<file path="src/rtl/regfile_writeback_unit.sv">
// Write-side front end for the register file: merges ALU and load results into
// an in-order FIFO and drains it through the single registered write port.
module regfile_writeback_unit #(
  parameter int DATA_WIDTH = 32,
  parameter int ADDR_WIDTH = 5,
  parameter int FIFO_DEPTH = 4,
  parameter int DISCARD_R0 = 1
) (
  input  logic                      clk,
  input  logic                      rst_n,
  input  logic                      alu_valid,
  output logic                      alu_ready,
  input  logic [ADDR_WIDTH-1:0]     alu_rd,
  input  logic [DATA_WIDTH-1:0]     alu_data,
  input  logic                      mem_valid,
  output logic                      mem_ready,
  input  logic [ADDR_WIDTH-1:0]     mem_rd,
  input  logic [DATA_WIDTH-1:0]     mem_data,
  input  logic                      rf_stall,
  output logic                      rf_we,
  output logic [ADDR_WIDTH-1:0]     rf_waddr,
  output logic [DATA_WIDTH-1:0]     rf_wdata,
  output logic [(1<<ADDR_WIDTH)-1:0] pending_mask,
  output logic [$clog2(FIFO_DEPTH):0] fifo_count
);

  localparam int PTR_W = $clog2(FIFO_DEPTH);
  localparam int CNT_W = PTR_W + 1;
  localparam int NUM_REGS = 1 << ADDR_WIDTH;
  localparam logic [CNT_W-1:0] DEPTH_C = CNT_W'(FIFO_DEPTH);

  logic [ADDR_WIDTH-1:0] fifo_rd   [FIFO_DEPTH];
  logic [DATA_WIDTH-1:0] fifo_data [FIFO_DEPTH];
  logic [PTR_W-1:0]      wptr;
  logic [PTR_W-1:0]      rptr;
  logic [CNT_W-1:0]      count;

  logic                  not_full;
  logic                  mem_fire;
  logic                  alu_fire;
  logic [ADDR_WIDTH-1:0] in_rd;
  logic [DATA_WIDTH-1:0] in_data;
  logic                  drop_r0;
  logic                  push;
  logic                  pop;
  logic [PTR_W-1:0]      idx;
  logic [NUM_REGS-1:0]   mask;

  // Readiness looks only at the registered count, so rf_stall never reaches ready.
  assign not_full  = (count < DEPTH_C);
  assign mem_ready = rst_n && not_full;
  assign alu_ready = rst_n && not_full && !mem_valid;

  assign mem_fire = mem_valid && mem_ready;
  assign alu_fire = alu_valid && alu_ready;
  assign in_rd    = mem_fire ? mem_rd   : alu_rd;
  assign in_data  = mem_fire ? mem_data : alu_data;
  assign drop_r0  = (DISCARD_R0 != 0) && (in_rd == '0);
  assign push     = (mem_fire || alu_fire) && !drop_r0;
  assign pop      = (count != '0) && !rf_stall;

  always_ff @(posedge clk) begin
    if (push) begin
      fifo_rd[wptr]   <= in_rd;
      fifo_data[wptr] <= in_data;
    end
  end

  always_ff @(posedge clk) begin
    if (!rst_n) begin
      wptr     <= '0;
      rptr     <= '0;
      count    <= '0;
      rf_we    <= 1'b0;
      rf_waddr <= '0;
      rf_wdata <= '0;
    end else begin
      if (push) begin
        wptr <= wptr + 1'b1;
      end
      if (pop) begin
        rf_we    <= 1'b1;
        rf_waddr <= fifo_rd[rptr];
        rf_wdata <= fifo_data[rptr];
        rptr     <= rptr + 1'b1;
      end else begin
        rf_we <= 1'b0;
      end
      case ({push, pop})
        2'b10:   count <= count + CNT_W'(1);
        2'b01:   count <= count - CNT_W'(1);
        default: count <= count;
      endcase
    end
  end

  // Only the count entries starting at rptr are live; stale slots are ignored.
  always_comb begin
    mask = '0;
    idx  = '0;
    for (int i = 0; i < FIFO_DEPTH; i++) begin
      idx = rptr + PTR_W'(i);
      if (CNT_W'(i) < count) begin
        mask[fifo_rd[idx]] = 1'b1;
      end
    end
    if (rf_we) begin
      mask[rf_waddr] = 1'b1;
    end
  end

  assign pending_mask = mask;
  assign fifo_count   = count;

endmodule
</file>
<file path="config.mk">
export PLATFORM = asap7
export DESIGN_NAME = regfile_writeback_unit
export DESIGN_NICKNAME = d
export VERILOG_FILES = /design/src/rtl/regfile_writeback_unit.sv
export SDC_FILE = /design/constraint.sdc
export NUM_CORES = 1
export LEC_CHECK = 0
export ABC_AREA = 0
export BUFFER_PORTS_ARGS = -buffer_cell BUFx2_ASAP7_75t_R
export CORE_MARGIN = 1
export CORE_UTILIZATION = 53
export CORNER = BC
export DETAILED_ROUTE_END_ITERATION = 8
export PLACE_DENSITY = 0.75
export SLEW_MARGIN = 15
export SYNTH_ARGS = -nofsm -noshare
export SYNTH_HDL_FRONTEND = slang
export SYNTH_SLANG_ARGS = --single-unit
</file>
<file path="constraint.sdc">
# times in ps, capacitances in fF
create_clock -name clk -period 260 [get_ports clk]
set_input_delay 26 -clock clk [delete_from_list [all_inputs] [get_ports clk]]
set_output_delay 26 -clock clk [all_outputs]
set_load 10 [all_outputs]
</file>
Yosys cells after proc, flatten, opt, wreduce, memory -nomap -nowiden
Memory sizes are Yosys's and may differ from the RTL's. A register that Yosys moved wholly into a read port is not among the register bits.
Index checks and enable logic that the tools add are counted.
{"block": "word_totals", "ff_bits": 13, "ramBits": 148, "inputBits": 79, "output_inout_bits": 75, "mem_count": 2}
{"memory": "fifo_data", "depth": 4, "word_bits": 32, "rd": 1, "rd_ports_with_merged_regs": 1, "wr": 1, "line_no": "33", "rtl": "logic [DATA_WIDTH-1:0] fifo_data [FIFO_DEPTH];"}
{"memory": "fifo_rd", "depth": 4, "word_bits": 5, "rd": 4, "rd_ports_with_merged_regs": 1, "wr": 1, "line_no": "32", "rtl": "logic [ADDR_WIDTH-1:0] fifo_rd [FIFO_DEPTH];"}
{"block": "op_classes", "add_sub_neg": 6, "n_lt_le_gt_ge": 15, "n_eq_ne": 2, "mux": 23, "bitwise": 4, "n_reduce_logical": 19}
{"cell": "32-bit 2-to-1 mux", "count": 6}
{"cell": "32-bit bitwise OR", "count": 4}
{"cell": "5-bit by 6-bit < comparator with 1-bit output (second input constant)", "count": 5}
{"cell": "1-bit demux with 5-bit select", "count": 5}
{"cell": "5-bit by 1-bit >= comparator with 1-bit output (second input constant)", "count": 5}
{"cell": "1-bit logical AND", "count": 11}
{"cell": "1-bit 2-to-1 mux", "count": 8}
{"cell": "1-bit by 3-bit < comparator with 1-bit output (first input constant)", "count": 2}
{"cell": "2-bit by 3-bit < comparator with 1-bit output (first input constant)", "count": 2}
{"cell": "3-bit one-hot mux with 2 select lines", "count": 1}
{"cell": "5-bit logical NOT", "count": 1}
{"cell": "5-bit 2-to-1 mux", "count": 1}
{"cell": "2-bit by 1-bit adder with 2-bit output (second input constant)", "count": 2}
{"cell": "2-bit adder (second input constant)", "count": 2}
{"cell": "1-bit logical NOT", "count": 4}
{"cell": "2-bit 2-to-1 mux", "count": 2}
{"cell": "3-bit by 1-bit adder with 3-bit output (second input constant)", "count": 1}
{"cell": "3-bit < comparator (second input constant)", "count": 1}
{"cell": "3-bit nonzero test", "count": 1}
{"cell": "3-bit by 1-bit subtractor with 3-bit output (second input constant)", "count": 1}
{"cell": "2-bit by 1-bit equality test with 1-bit output (second input constant)", "count": 1}
{"cell": "2-bit equality test (second input constant)", "count": 1}
{"cell": "2-bit nonzero test", "count": 1}
{"cell": "1-bit logical OR", "count": 1}

Longest topological paths before layout
Gate-level depths: netlist (run 1).
An unclocked memory read counts as a cell.
{"block": "depth", "ltp_word": 14, "mapped_depth": 10, "depth_no_buf": 6}

Worst setup path before layout (run 1)
OpenSTA, ideal clock, no wires.
{"block": "synth_timing", "kind": "reg-to-output", "startpoint": "reg rptr[0]", "endpoint": "out pending_mask[11]", "t_arrival_ps": 244.1, "slack_ps": -10.1, "path_stages_with_launch": 10, "path_buffers": 3, "cell_sequence": "DFFHQNx1 > BUFx2 > BUFx2 > NAND2x1 > OA211x2 > OA22x2 > BUFx2 > AND2x2 > AO22x1 > OR3x1"}
{"block": "synth_via", "elab_chain_cells": 14, "elab_cells_between_ends": 27, "classes_between": "3 x add/sub; 6 x order compare; 10 x mux; 4 x bitwise; 3 x reduce/logical; 1 x memory"}
{"item": "start: declaration", "line_no": "35", "rtl": "logic [PTR_W-1:0] rptr;"}
{"item": "start signal: assignment", "line_no": "85", "rtl": "rptr <= rptr + 1'b1;"}
{"item": "2-bit by 1-bit adder with 2-bit output", "line_no": "102", "rtl": "idx = rptr + PTR_W'(i);"}
{"item": "memory 4 x 5 bit *"}
{"item": "5-bit by 6-bit < comparator with 1-bit output (not written as such) or 5-bit by 1-bit >= comparator with 1-bit output (tied branches)", "line_no": "104", "rtl": "mask[fifo_rd[idx]] = 1'b1;"}
{"item": "1-bit logical AND (not written as such)", "line_no": "104"}
{"item": "1-bit 2-to-1 mux (not written as such)", "line_no": "104"}
{"item": "1-bit demux with 5-bit select", "line_no": "104"}
{"item": "32-bit bitwise OR (no source line)"}
{"item": "32-bit 2-to-1 mux", "line_no": "103", "rtl": "if (CNT_W'(i) < count) begin"}
{"item": "32-bit bitwise OR (no source line)"}
{"item": "32-bit 2-to-1 mux", "line_no": "103"}
{"item": "32-bit bitwise OR (no source line)"}
{"item": "32-bit 2-to-1 mux *", "line_no": "103"}
{"item": "32-bit bitwise OR (no source line)"}
{"item": "32-bit 2-to-1 mux *", "line_no": "107", "rtl": "if (rf_we) begin"}
{"item": "end: declaration", "line_no": "23", "rtl": "output logic [(1<<ADDR_WIDTH)-1:0] pending_mask,"}
Mark *: on every way between the ends. The rest lies on a longest branch, timed or not.

Worst setup path after layout (run 1)
{"block": "layout_timing", "startpoint": "reg rptr[0]", "endpoint": "out pending_mask[26]"}
The elaborated chain is that of the path after synthesis.

==> results of run 1 <==
[sequential cells by signal, indices dropped and copies added (netlist names), named ones only]
name	cells
fifo_count	3
fifo_data	128
fifo_rd	20
rf_waddr	5
rf_wdata	32
rf_we	1
rptr	2
wptr	2
[how the worst max path moves through the flow]
stage                              start          endpoint  slack (ps)  cells after the start
floorplan           rptr[0]$_SDFFE_PN0P_  pending_mask[11]          -4                      9
global placement    rptr[0]$_SDFFE_PN0P_   pending_mask[6]         -18                      9
detailed placement  rptr[0]$_SDFFE_PN0P_   pending_mask[1]         -19                      9
CTS                 rptr[0]$_SDFFE_PN0P_  pending_mask[30]         -76                     10
global route        rptr[0]$_SDFFE_PN0P_  pending_mask[30]         -87                     10
finish              rptr[0]$_SDFFE_PN0P_  pending_mask[26]         -82                     10
[final cells by class]
class | instances | share of cell area
multi-input cells | 928 | 0.494
flip-flops and latches | 195 | 0.291
repair buffers | 288 | 0.138
inverters | 126 | 0.0285
clock buffers | 22 | 0.0231
well taps | 130 | 0.0194
clock inverters | 10 | 0.00634
[cell usage in the layout (no fill, tap or decap), types with 6 or more instances in the layout]
master / netlist / final
AND2x2: 74 / 70
AND3x1: 96 / 96
AO211x2: 24 / 24
AO21x1: 42 / 42
AO221x2: 0 / 23
AO32x1: 9 / 9
AOI211x1: 12 / 12
AOI22x1: 6 / 6
BUFx10: 0 / 17
BUFx2: 76 / 162
BUFx3: 13 / 59
BUFx6f: 14 / 62
DFFHQNx1: 195 / 193
INVx1: 125 / 124
INVx5: 0 / 6
NAND2x1: 232 / 231
NOR2x1: 11 / 11
OA211x2: 130 / 130
OA21x2: 154 / 156
OR3x1: 69 / 61
OR3x2: 0 / 8
[synthesized netlist by cell type, drive strengths merged]
| library cell | count |
|---|---|
| AO221 | 24 |
| NOR3 | 5 |
| OAI21 | 1 |
| AO22 | 8 |
| AO21 | 44 |
| OA21 | 154 |
| NOR2 | 11 |
| AND3 | 97 |
| AOI211 | 12 |
| OR3 | 69 |
| INV | 126 |
| AND2 | 74 |
| XNOR2 | 4 |
| NAND2 | 232 |
| AND4 | 8 |
| AOI22 | 6 |
| OR2 | 5 |
| AO211 | 24 |
| OA22 | 1 |
| AO32 | 9 |
| OR4 | 6 |
| NAND3 | 1 |
| BUF | 104 |
| OA211 | 130 |
| DFFHQN | 195 |
[per-layer routing]
layer | vias up | wire length, microns
M2 | 6980 | 1320
M7 | - | 0
M1 | 5109 | -
M5 | 4 | 133
M6 | 0 | 2
M3 | 830 | 1850
M4 | 156 | 399
[worst min-delay path: cells and delay by family]
kind                   cells  cell delay, ps
buffers and inverters      2              31
and+or+nand+nor            1              20
[report_power, final]
group | leakage [nW] | total [mW] | switching [mW] | internal, mW
Clock | 5.12 | 0.964 | 0.450 | 0.515
Sequential | 28.5 | 2.07 | 0.299 | 1.77
Combinational | 104 | 2.75 | 1.44 | 1.32
Total | 138 | 5.79 | 2.19 | 3.60
[repair_timing]
action | in CTS | in global routing
resized for setup | 125 | 5
pin swaps | 37 | 15
endpoints found under the setup margin | 43 | 47
setup buffers | 7 | 2
hold buffers | 39 | 0
gates cloned | 8 | 0
endpoints found under the hold margin | 154 | 0
[stage by stage]
stage | hold WS [ps] | worst slack [ps] | setup TNS [ps] | cell area [sq um]
2_1_floorplan | 44.0 | -4.01 | -46.6 | 167
3_3_place_gp | 44.9 | -18.2 | -515 | 182
3_5_place_dp | 44.7 | -19.4 | -594 | 182
4_1_cts | 0.0727 | -76.3 | -2301 | 195
5_1_grt | 0.556 | -86.8 | -2631 | 195
6_report | 2.57 | -81.5 | -2352 | 195
[cells by family after synthesis]
family                    after synthesis
buffers and inverters                 230
DFF                                   195
and+or+nand+nor                       508
AOI/OAI and AO/OA                     413
xor gates and xnor gates                4
==> reports/metrics.yaml, run 1 <==
clk_pin_slew_ps: 15
yosysWarnings: 1
die_y_microns: 19.7
violations: "setup timing"
syn_nets: 1429
grt_max_degree: 69
synth_compound_area_frac: 0.296
crit_fanout: 8
critPathTopFamily: "compound AO/OA/AOI/OAI gates"
wl_per_cell_microns: 2.18
relSlewSlack: 0.644
synth.avg_cell_area_sq_um: 0.123
worstHoldStart: "rst_n"
crit_top_cell: "BUFx6f"
ios: 154
r2r_cells: 6
place.port_buffers: 153
grt_use_m4: 0.0335
syn_area_sq_um: 166
cts_tree: "built"
core_area_sq_um: 310
cts_max_path_buffers: 2
cts.htree.levels: 4
synth_area_leaders: "DFFHQNx1, NAND2x1, OA21x2"
cap_violations: 0
grt.busiest_layer: "M2"
final_cells: 1699
power.leakage_nw: 138
hold_path_class: "input port to flip-flop"
crit_slowest_cell: "DFFHQNx3"
crit_path_start_kind: "flip-flop"
drt_pre_antenna_iters: 4
post-place-cells: 1611
critPathMaxStageDelay_ps: 52
cp_data_required_time_ps: 234
ctsRootBufferMaster: "BUFx4"
status: "finished with violations"
rr_startpoint: "rptr[0]$_SDFFE_PN0P_"
setup_slack_ps: -81.5
dieWidth_microns: 19.7
crit_chain: "BUFx6f -> INVx4 -> BUFx6f -> BUFx6f -> AOI211x1 -> OA211x2 -> AND3x1 -> OR3x1 -> AO221x2 -> BUFx6f"
vias: 13079
register_area_sq_um: 56.9
place.gp.congestion: 0.584
setup_viol: 32
skew_ps: 5.86
detail_route.vias_per_cell: 7.70
fillers: 1567
min_period_over_period: 1.31
synthAdderAreaFrac: 0
cp.buffers_inverters: 5
ys_seq_area_frac: 0.342
cts_sinks: 195
finalMaxSlewViolations: 0
drtIter0Drc: 340
synth_top_area_share: 0.342
synth_comb_area_leader: "compound AO/OA/AOI/OAI gates"
cp.arrival_ps: 316
nNetsFinal: 1635
m2_usage: 0.257
postRouteAntennaNets: 0
dp_hpwl_microns: 2550
grt_use_m3: 0.242
final_layout_size_suffix_gt1_frac: 0.489
track_usage: 0.116
drc: 0
synth_cell_type_count: 31
grt_first_pass_wirelength_microns: 5860
initial_core_util: 0.536
routed_wl_microns: 3710
reg2reg_to: "rf_wdata[15]$_SDFFE_PN0P_"
ff2ff_setup_slack_ps: 7
netlist_instances: 1350
antenna_cells: 0
grt_pass1_vias: 11862
synth-seq-cells: 195
worst_slew_pin_slew_ps: 114
num_rows: 65
fin_util: 0.631
end_kind: "output port"
multi_input_comb_area_sq_um: 96.4
holdPathStages: 3
die-area_sq_um: 389
rsz0062_at_grt: "true"
grt-ovfl-total: 0
period_minus_slack_ps: 342
cts_buffers: 17
max_freq_ghz: 2.93
finalHoldViolations: 0
yosys.area_share.simple: 0.272
ir_drop_mv: 7.90
critPathKind: "flip-flop to output port"
clk_latency_ps: 67
powerDensity_mw_per_mm2: 29600
synth_top_area_cell: "DFFHQNx1"
p_total_mw: 5.79
yosys.area_share.xor_xnor: 0.00386
synthToLayoutAreaGrowth_pct: 17.5
No activity file was read; power rests on OpenSTA's default activity.
==> run 2: changes to the inputs <==
- CORE_ASPECT_RATIO: unset -> 2
- SKIP_LAST_GASP: unset -> 1
==> run 2 against run 1 <==
  * Sequential share of layout area down 0.26 points
  * Hold slack better by 0.14 ps
  * Wire length grew 9.0%
  * Cell count rose by 2.2%
  * The flow still finishes with violations (setup timing)
  * Via count is 1.2% lower
  * Sequential power is essentially flat
==> reports/metrics.yaml, run 2 (same netlist as run 1, synthesis figures left out) <==
nNetsFinal: 1619  # -0.98%
synthToLayoutAreaGrowth_pct: 18.6
drc: 0  # unchanged
grt-ovfl-total: 0  # unchanged
largest_register: "fifo_data"
rsz0062_at_grt: "true"
ctsRootBufferMaster: "BUFx8"
place.port_buffers: 153  # unchanged
relSlewSlack: 0.549  # -0.0951
die-area_sq_um: 393  # +1.1%
end_kind: "output port"
largest_reg_flops: 128  # unchanged
powerDensity_mw_per_mm2: 31000  # +4.6%
p_comb_frac: 0.452  # -0.024
cp_data_required_time_ps: 234  # about the same
p_clk_frac: 0.209  # +0.042
crit_chain: "BUFx3 -> BUFx6f -> AND2x2 -> AO211x2 -> OA211x2 -> AND2x2 -> AO22x1 -> OR3x2 -> BUFx4f"
clk_latency_ps: 61  # -6 ps
p_int_mw: 3.84  # +6.7%
antenna_cells: 0  # unchanged
final_cells: 1737  # +2.2%
dp_hpwl_microns: 2960  # +16%
holdWs_ps: 2.70  # +0.135 ps
setup_viol: 32  # unchanged
track_usage: 0.123  # +0.00720
holdPathStages: 3  # unchanged
drt_pre_antenna_iters: 4  # unchanged
crit_slowest_cell: "DFFHQNx3"
place.gp.congestion: 0.621  # +6.3%
finalMaxSlewViolations: 0  # unchanged
status: "finished with violations"
final_cell_mix: "NAND2x1, DFFHQNx1, OA21x2"
cts.htree.levels: 4  # unchanged
net-switching-power_mw: 2.27  # +3.7%
grt_use_m3: 0.283  # +0.0416
wl_per_cell_microns: 2.33  # +6.6%
vias: 12922  # -1.2%
final_area_sq_um: 197  # +0.89%
p_total_mw: 6.11  # +5.6%
skew_ps: 5.50  # -0.356 ps
min_period_over_period: 1.27  # -0.0392
cp.depth: 9  # -1
routed_wl_microns: 4040  # +9.0%
cts_max_path_buffers: 2  # unchanged
seq_power_share: 0.339  # -0.019
crit_path_start_kind: "flip-flop"
grt_max_degree: 60  # -13%
postRouteAntennaNets: 0  # unchanged
core_area_sq_um: 310  # about the same
setup_slack_ps: -71.3  # +10.2 ps
m4WireLength_microns: 285  # -29%
critPathKind: "flip-flop to output port"
top_regs: "fifo_data x128, rf_wdata x32, fifo_rd x20"
r2r_cells: 7  # +1
crit_fanout: 5  # -3
die_y_microns: 27.0  # +37%
ir_drop_mv: 10.0  # +27%
max_freq_ghz: 3.02  # +3.1%
fillers: 1593  # +1.7%
cts_buffers: 17  # unchanged
post-place-cells: 1671  # +3.7%
cts_tree: "built"
routedLengthm2_microns: 1220  # -7.5%
final_common_cell: "NAND2x1"
finalHoldViolations: 0  # unchanged
fin_util: 0.636  # +0.00569
cp.arrival_ps: 305  # -10 ps
worst_slew_pin_slew_ps: 144  # +30.4 ps
dieWidth_microns: 14.5  # -26%
initial_core_util: 0.537  # about the same
crit_top_cell: "AND2x2"
grt_first_pass_wirelength_microns: 6140  # +4.7%
grt_use_m4: 0.0278  # -0.00563
cap_violations: 0  # unchanged
grt.busiest_layer: "M3"
dr_wl_m3_microns: 2180  # +18%
netSwitchingFraction: 0.371  # -0.00673
period_minus_slack_ps: 331  # -10.2 ps
drtIter0Drc: 424  # +25%
detail_route.vias_per_cell: 7.44  # -3.4%
cp.buffers_inverters: 3  # -2
final_layout_size_suffix_gt1_frac: 0.482  # -0.00720
clk_pin_slew_ps: 11  # -3 ps
grt_pass1_vias: 12094  # +2.0%
hold_path_class: "input port to flip-flop"
m2_usage: 0.213  # -0.0443
placed_cell_area_sq_um: 184  # +1.1%
cts_sinks: 195  # unchanged
ios: 154  # unchanged
violations: "setup timing"
power.leakage_nw: 138  # about the same
num_rows: 92  # +42%
critPathMaxStageDelay_ps: 52  # about the same
critPathTopFamily: "compound AO/OA/AOI/OAI gates"
[run 2: tightest hold or removal path, delay by kind of cell]
kind	cells	cell delay (ps)
AO/OA/AOI/OAI	2	37
buffers and inverters	1	10
[run 2: layer usage]
metal / vias to the layer above / part of all wire
M7: - / 0.0067
M6: 14 / 0.00050
M2: 6851 / 0.30
M5: 17 / 0.080
M1: 5078 / -
M4: 242 / 0.071
M3: 720 / 0.54
[run 2: power by group through the flow]
| stage | clock (mW) | sequential (mW) | combinational, mW |
|---|---|---|---|
| floorplan | 0 | 2.07 | 2.19 |
| global placement | 0 | 2.10 | 2.61 |
| detailed placement | 0 | 2.11 | 2.63 |
| CTS | 1.28 | 2.07 | 2.73 |
| global route | 1.32 | 2.09 | 2.85 |
| finish | 1.27 | 2.07 | 2.76 |
[run 2: final cells by class]
type | count | area, sq um | area share
clock buffers | 23 | 6.77 | 0.0343
clock inverters | 9 | 1.18 | 0.00599
inverters | 126 | 5.60 | 0.0284
multi-input cells | 928 | 96.2 | 0.488
flip-flops and latches | 195 | 56.9 | 0.289
well taps | 184 | 5.37 | 0.0272
repair buffers | 272 | 25.1 | 0.127
[run 2: repair_timing]
item                                    4_1_cts  5_1_grt
hold buffers                                 21        1
cloned                                        8        1
setup buffers                                 3        0
gates resized for setup                      76       34
endpoints found under the setup margin       32       36
pin swaps                                    26       28
hold endpoints to repair                     61        3
[run 2: worst paths after layout]
path	slack, ps	end	from
max	-71	pending_mask[16]	rptr[0]$_SDFFE_PN0P_
min	3	fifo_data[0][16]$_DFFE_PP_	alu_data[16]
max reg2reg	7	fifo_data[3][2]$_DFFE_PP_	fifo_count[2]$_SDFFE_PN0P_
min reg2reg	45	fifo_data[1][0]$_DFFE_PP_	fifo_data[1][0]$_DFFE_PP_
[run 2: through the flow]
stage	setup WS, ps	setup TNS (ps)
after floorplan	-4.01	-46.6
after global placement	-14.4	-394
after detailed placement	-17.1	-461
after CTS	-72.2	-2184
after global routing	-77.4	-2383
final	-71.3	-2177
==> run 3: changes to the inputs <==
- CORE_MARGIN: 1 -> 2.5
==> run 3 against run 2 <==
  * The run still ends with setup timing unresolved
  * Combinational power about the same
  * Die area is 34% higher
  * Count of clock-buffer cells in the layout is 4 higher
  * Cell count rose by 0.69%
==> reports/metrics.yaml, run 3 (same netlist as run 1, synthesis figures left out) <==
status: "finished with violations"
violations: "setup timing"
dieWidth_microns: 17.5  # +21%
postRouteAntennaNets: 0  # unchanged
routed_wl_microns: 4150  # +2.7%
cts_tree: "built"
drtIter0Drc: 279  # -34%
netSwitchingFraction: 0.363  # -0.00770
final_cell_mix: "NAND2x1, DFFHQNx1, OA21x2"
multi_input_comb_area_sq_um: 96.4  # +0.20%
relSlewSlack: 0.674  # +0.125
post-place-cells: 1674  # +0.18%
cp_data_required_time_ps: 234  # about the same
setup_viol: 32  # unchanged
powerDensity_mw_per_mm2: 30900  # -0.38%
cap_violations: 0  # unchanged
min_period_over_period: 1.30  # +0.0216
period_minus_slack_ps: 337  # +5.63 ps
net-switching-power_mw: 2.23  # -1.7%
skew_ps: 7.76  # +2.26 ps
critPathKind: "flip-flop to output port"
cts_sinks: 195  # unchanged
finalMaxSlewViolations: 0  # unchanged
cts_max_path_buffers: 2  # unchanged
initial_core_util: 0.537  # unchanged
grt-ovfl-total: 0  # unchanged
track_usage: 0.0923  # -0.0310
core_area_sq_um: 310  # unchanged
largest_register: "fifo_data"
synthToLayoutAreaGrowth_pct: 19.5
p_comb_frac: 0.449  # -0.003
clk_latency_ps: 63  # +2 ps
dp_hpwl_microns: 3120  # +5.3%
seq_power_share: 0.339  # about the same
largest_reg_flops: 128  # unchanged
rsz0062_at_grt: "true"
num_rows: 92  # unchanged
place.port_buffers: 153  # unchanged
ir_drop_mv: 10.3  # +2.6%
ios: 154  # unchanged
nNetsFinal: 1631  # +0.74%
placed_cell_area_sq_um: 184  # +0.11%
crit_chain: "BUFx12f -> BUFx12f -> NAND2x2 -> OA211x2 -> NOR3x1 -> BUFx3 -> AND3x1 -> OR3x1 -> AO221x2 -> BUFx3"
ctsRootBufferMaster: "BUFx8"
power.leakage_nw: 140  # +1.8%
place.gp.congestion: 0.599  # -3.6%
grt_first_pass_wirelength_microns: 6210  # +1.2%
register_area_sq_um: 56.9  # unchanged
hold_path_class: "input port to flip-flop"
worst_slew_pin_slew_ps: 104  # -39.9 ps
wl_per_cell_microns: 2.37  # +2.0%
clk_pin_slew_ps: 11  # about the same
max_freq_ghz: 2.97  # -1.7%
detail_route.vias_per_cell: 7.37  # -0.88%
antenna_cells: 0  # unchanged
finalHoldViolations: 0  # unchanged
end_kind: "output port"
grt_pass1_vias: 11992  # -0.84%
dpl_worst_slack_ps: -21.0  # -3.89 ps
crit_slowest_cell: "DFFHQNx3"
p_clk_frac: 0.211  # +0.002
cts.htree.levels: 4  # unchanged
setup_slack_ps: -77.0  # -5.63 ps
cts_buffers: 17  # unchanged
die_y_microns: 30.0  # +11%
grt_max_degree: 45  # -25%
final_layout_size_suffix_gt1_frac: 0.488  # +0.00589
top_regs: "fifo_data x128, rf_wdata x32, fifo_rd x20"
p_int_mw: 3.91  # +1.6%
final_area_sq_um: 199  # +0.79%
drt_pre_antenna_iters: 5  # +1
critPathMaxStageDelay_ps: 59  # +7 ps
drc: 0  # unchanged
vias: 12897  # -0.19%
final_cells: 1749  # +0.69%
fillers: 1595  # +0.13%
die-area_sq_um: 526  # +34%
crit_fanout: 7  # +2
cp.arrival_ps: 311  # +6 ps
crit_path_start_kind: "flip-flop"
final_common_cell: "NAND2x1"
[run 3: layer usage]
| layer | GRT usage | routed length, microns |
|---|---|---|
| M5 | 0.0351 | 215 |
| M4 | 0.0345 | 410 |
| M7 | 0.00731 | 51 |
| M2 | 0.159 | 1260 |
| M3 | 0.211 | 2210 |
| M6 | 0 | 1 |
[run 3: repair_timing]
item,CTS,global route
hold buffers,21,2
pin swaps,20,16
gates resized for setup,70,35
endpoints found under the setup margin,32,114
setup buffers,6,6
endpoints found under the hold margin,70,4
cloned,7,1
[run 3: power by group through the flow]
stage          combinational [mW]  sequential [mW]  clock (mW)
6_report                     2.76             2.08        1.30
5_1_grt                      2.85             2.10        1.34
4_1_cts                      2.72             2.08        1.31
3_5_place_dp                 2.61             2.11           0
3_3_place_gp                 2.59             2.11           0
2_1_floorplan                2.19             2.07           0
[run 3: cell type report]
| cell class | instances | share of cell area |
|---|---|---|
| clock buffers | 27 | 0.0373 |
| clock inverters | 5 | 0.00374 |
| inverters | 126 | 0.0280 |
| multi-input cells | 928 | 0.485 |
| flip-flops and latches | 195 | 0.286 |
| well taps | 184 | 0.0270 |
| repair buffers | 284 | 0.132 |
[run 3: critical path: cells and delay by family, from the launching register on]
family                 cells  cell delay [ps]
DFF                        1               59
buffers and inverters      4               78
AOI/OAI and AO/OA          2               52
and+or+nand+nor            4               57
[run 3: through the flow]
stage          total power, mW   util  TNS [ps]  hold WS, ps
4_1_cts                   6.11  0.634     -2319        0.493
6_report                  6.14  0.641     -2343         2.85
5_1_grt                   6.29  0.641     -2586       0.0336
2_1_floorplan             4.25      -     -46.6         44.0
3_5_place_dp              4.72  0.593      -533         44.8
3_3_place_gp              4.70  0.593      -509         44.8
[run 3: path summary, 6_finish.rpt]
path | from | to | slack (ps) | depth (start not counted)
max | rptr[0]$_SDFFE_PN0P_ | pending_mask[20] | -77 | 10
min | alu_data[18] | fifo_data[2][18]$_DFFE_PP_ | 3 | 3
max reg2reg | fifo_count[2]$_SDFFE_PN0P_ | fifo_rd[3][4]$_DFFE_PP_ | 0.1 | 9
min reg2reg | fifo_data[1][11]$_DFFE_PP_ | fifo_data[1][11]$_DFFE_PP_ | 45 | 2
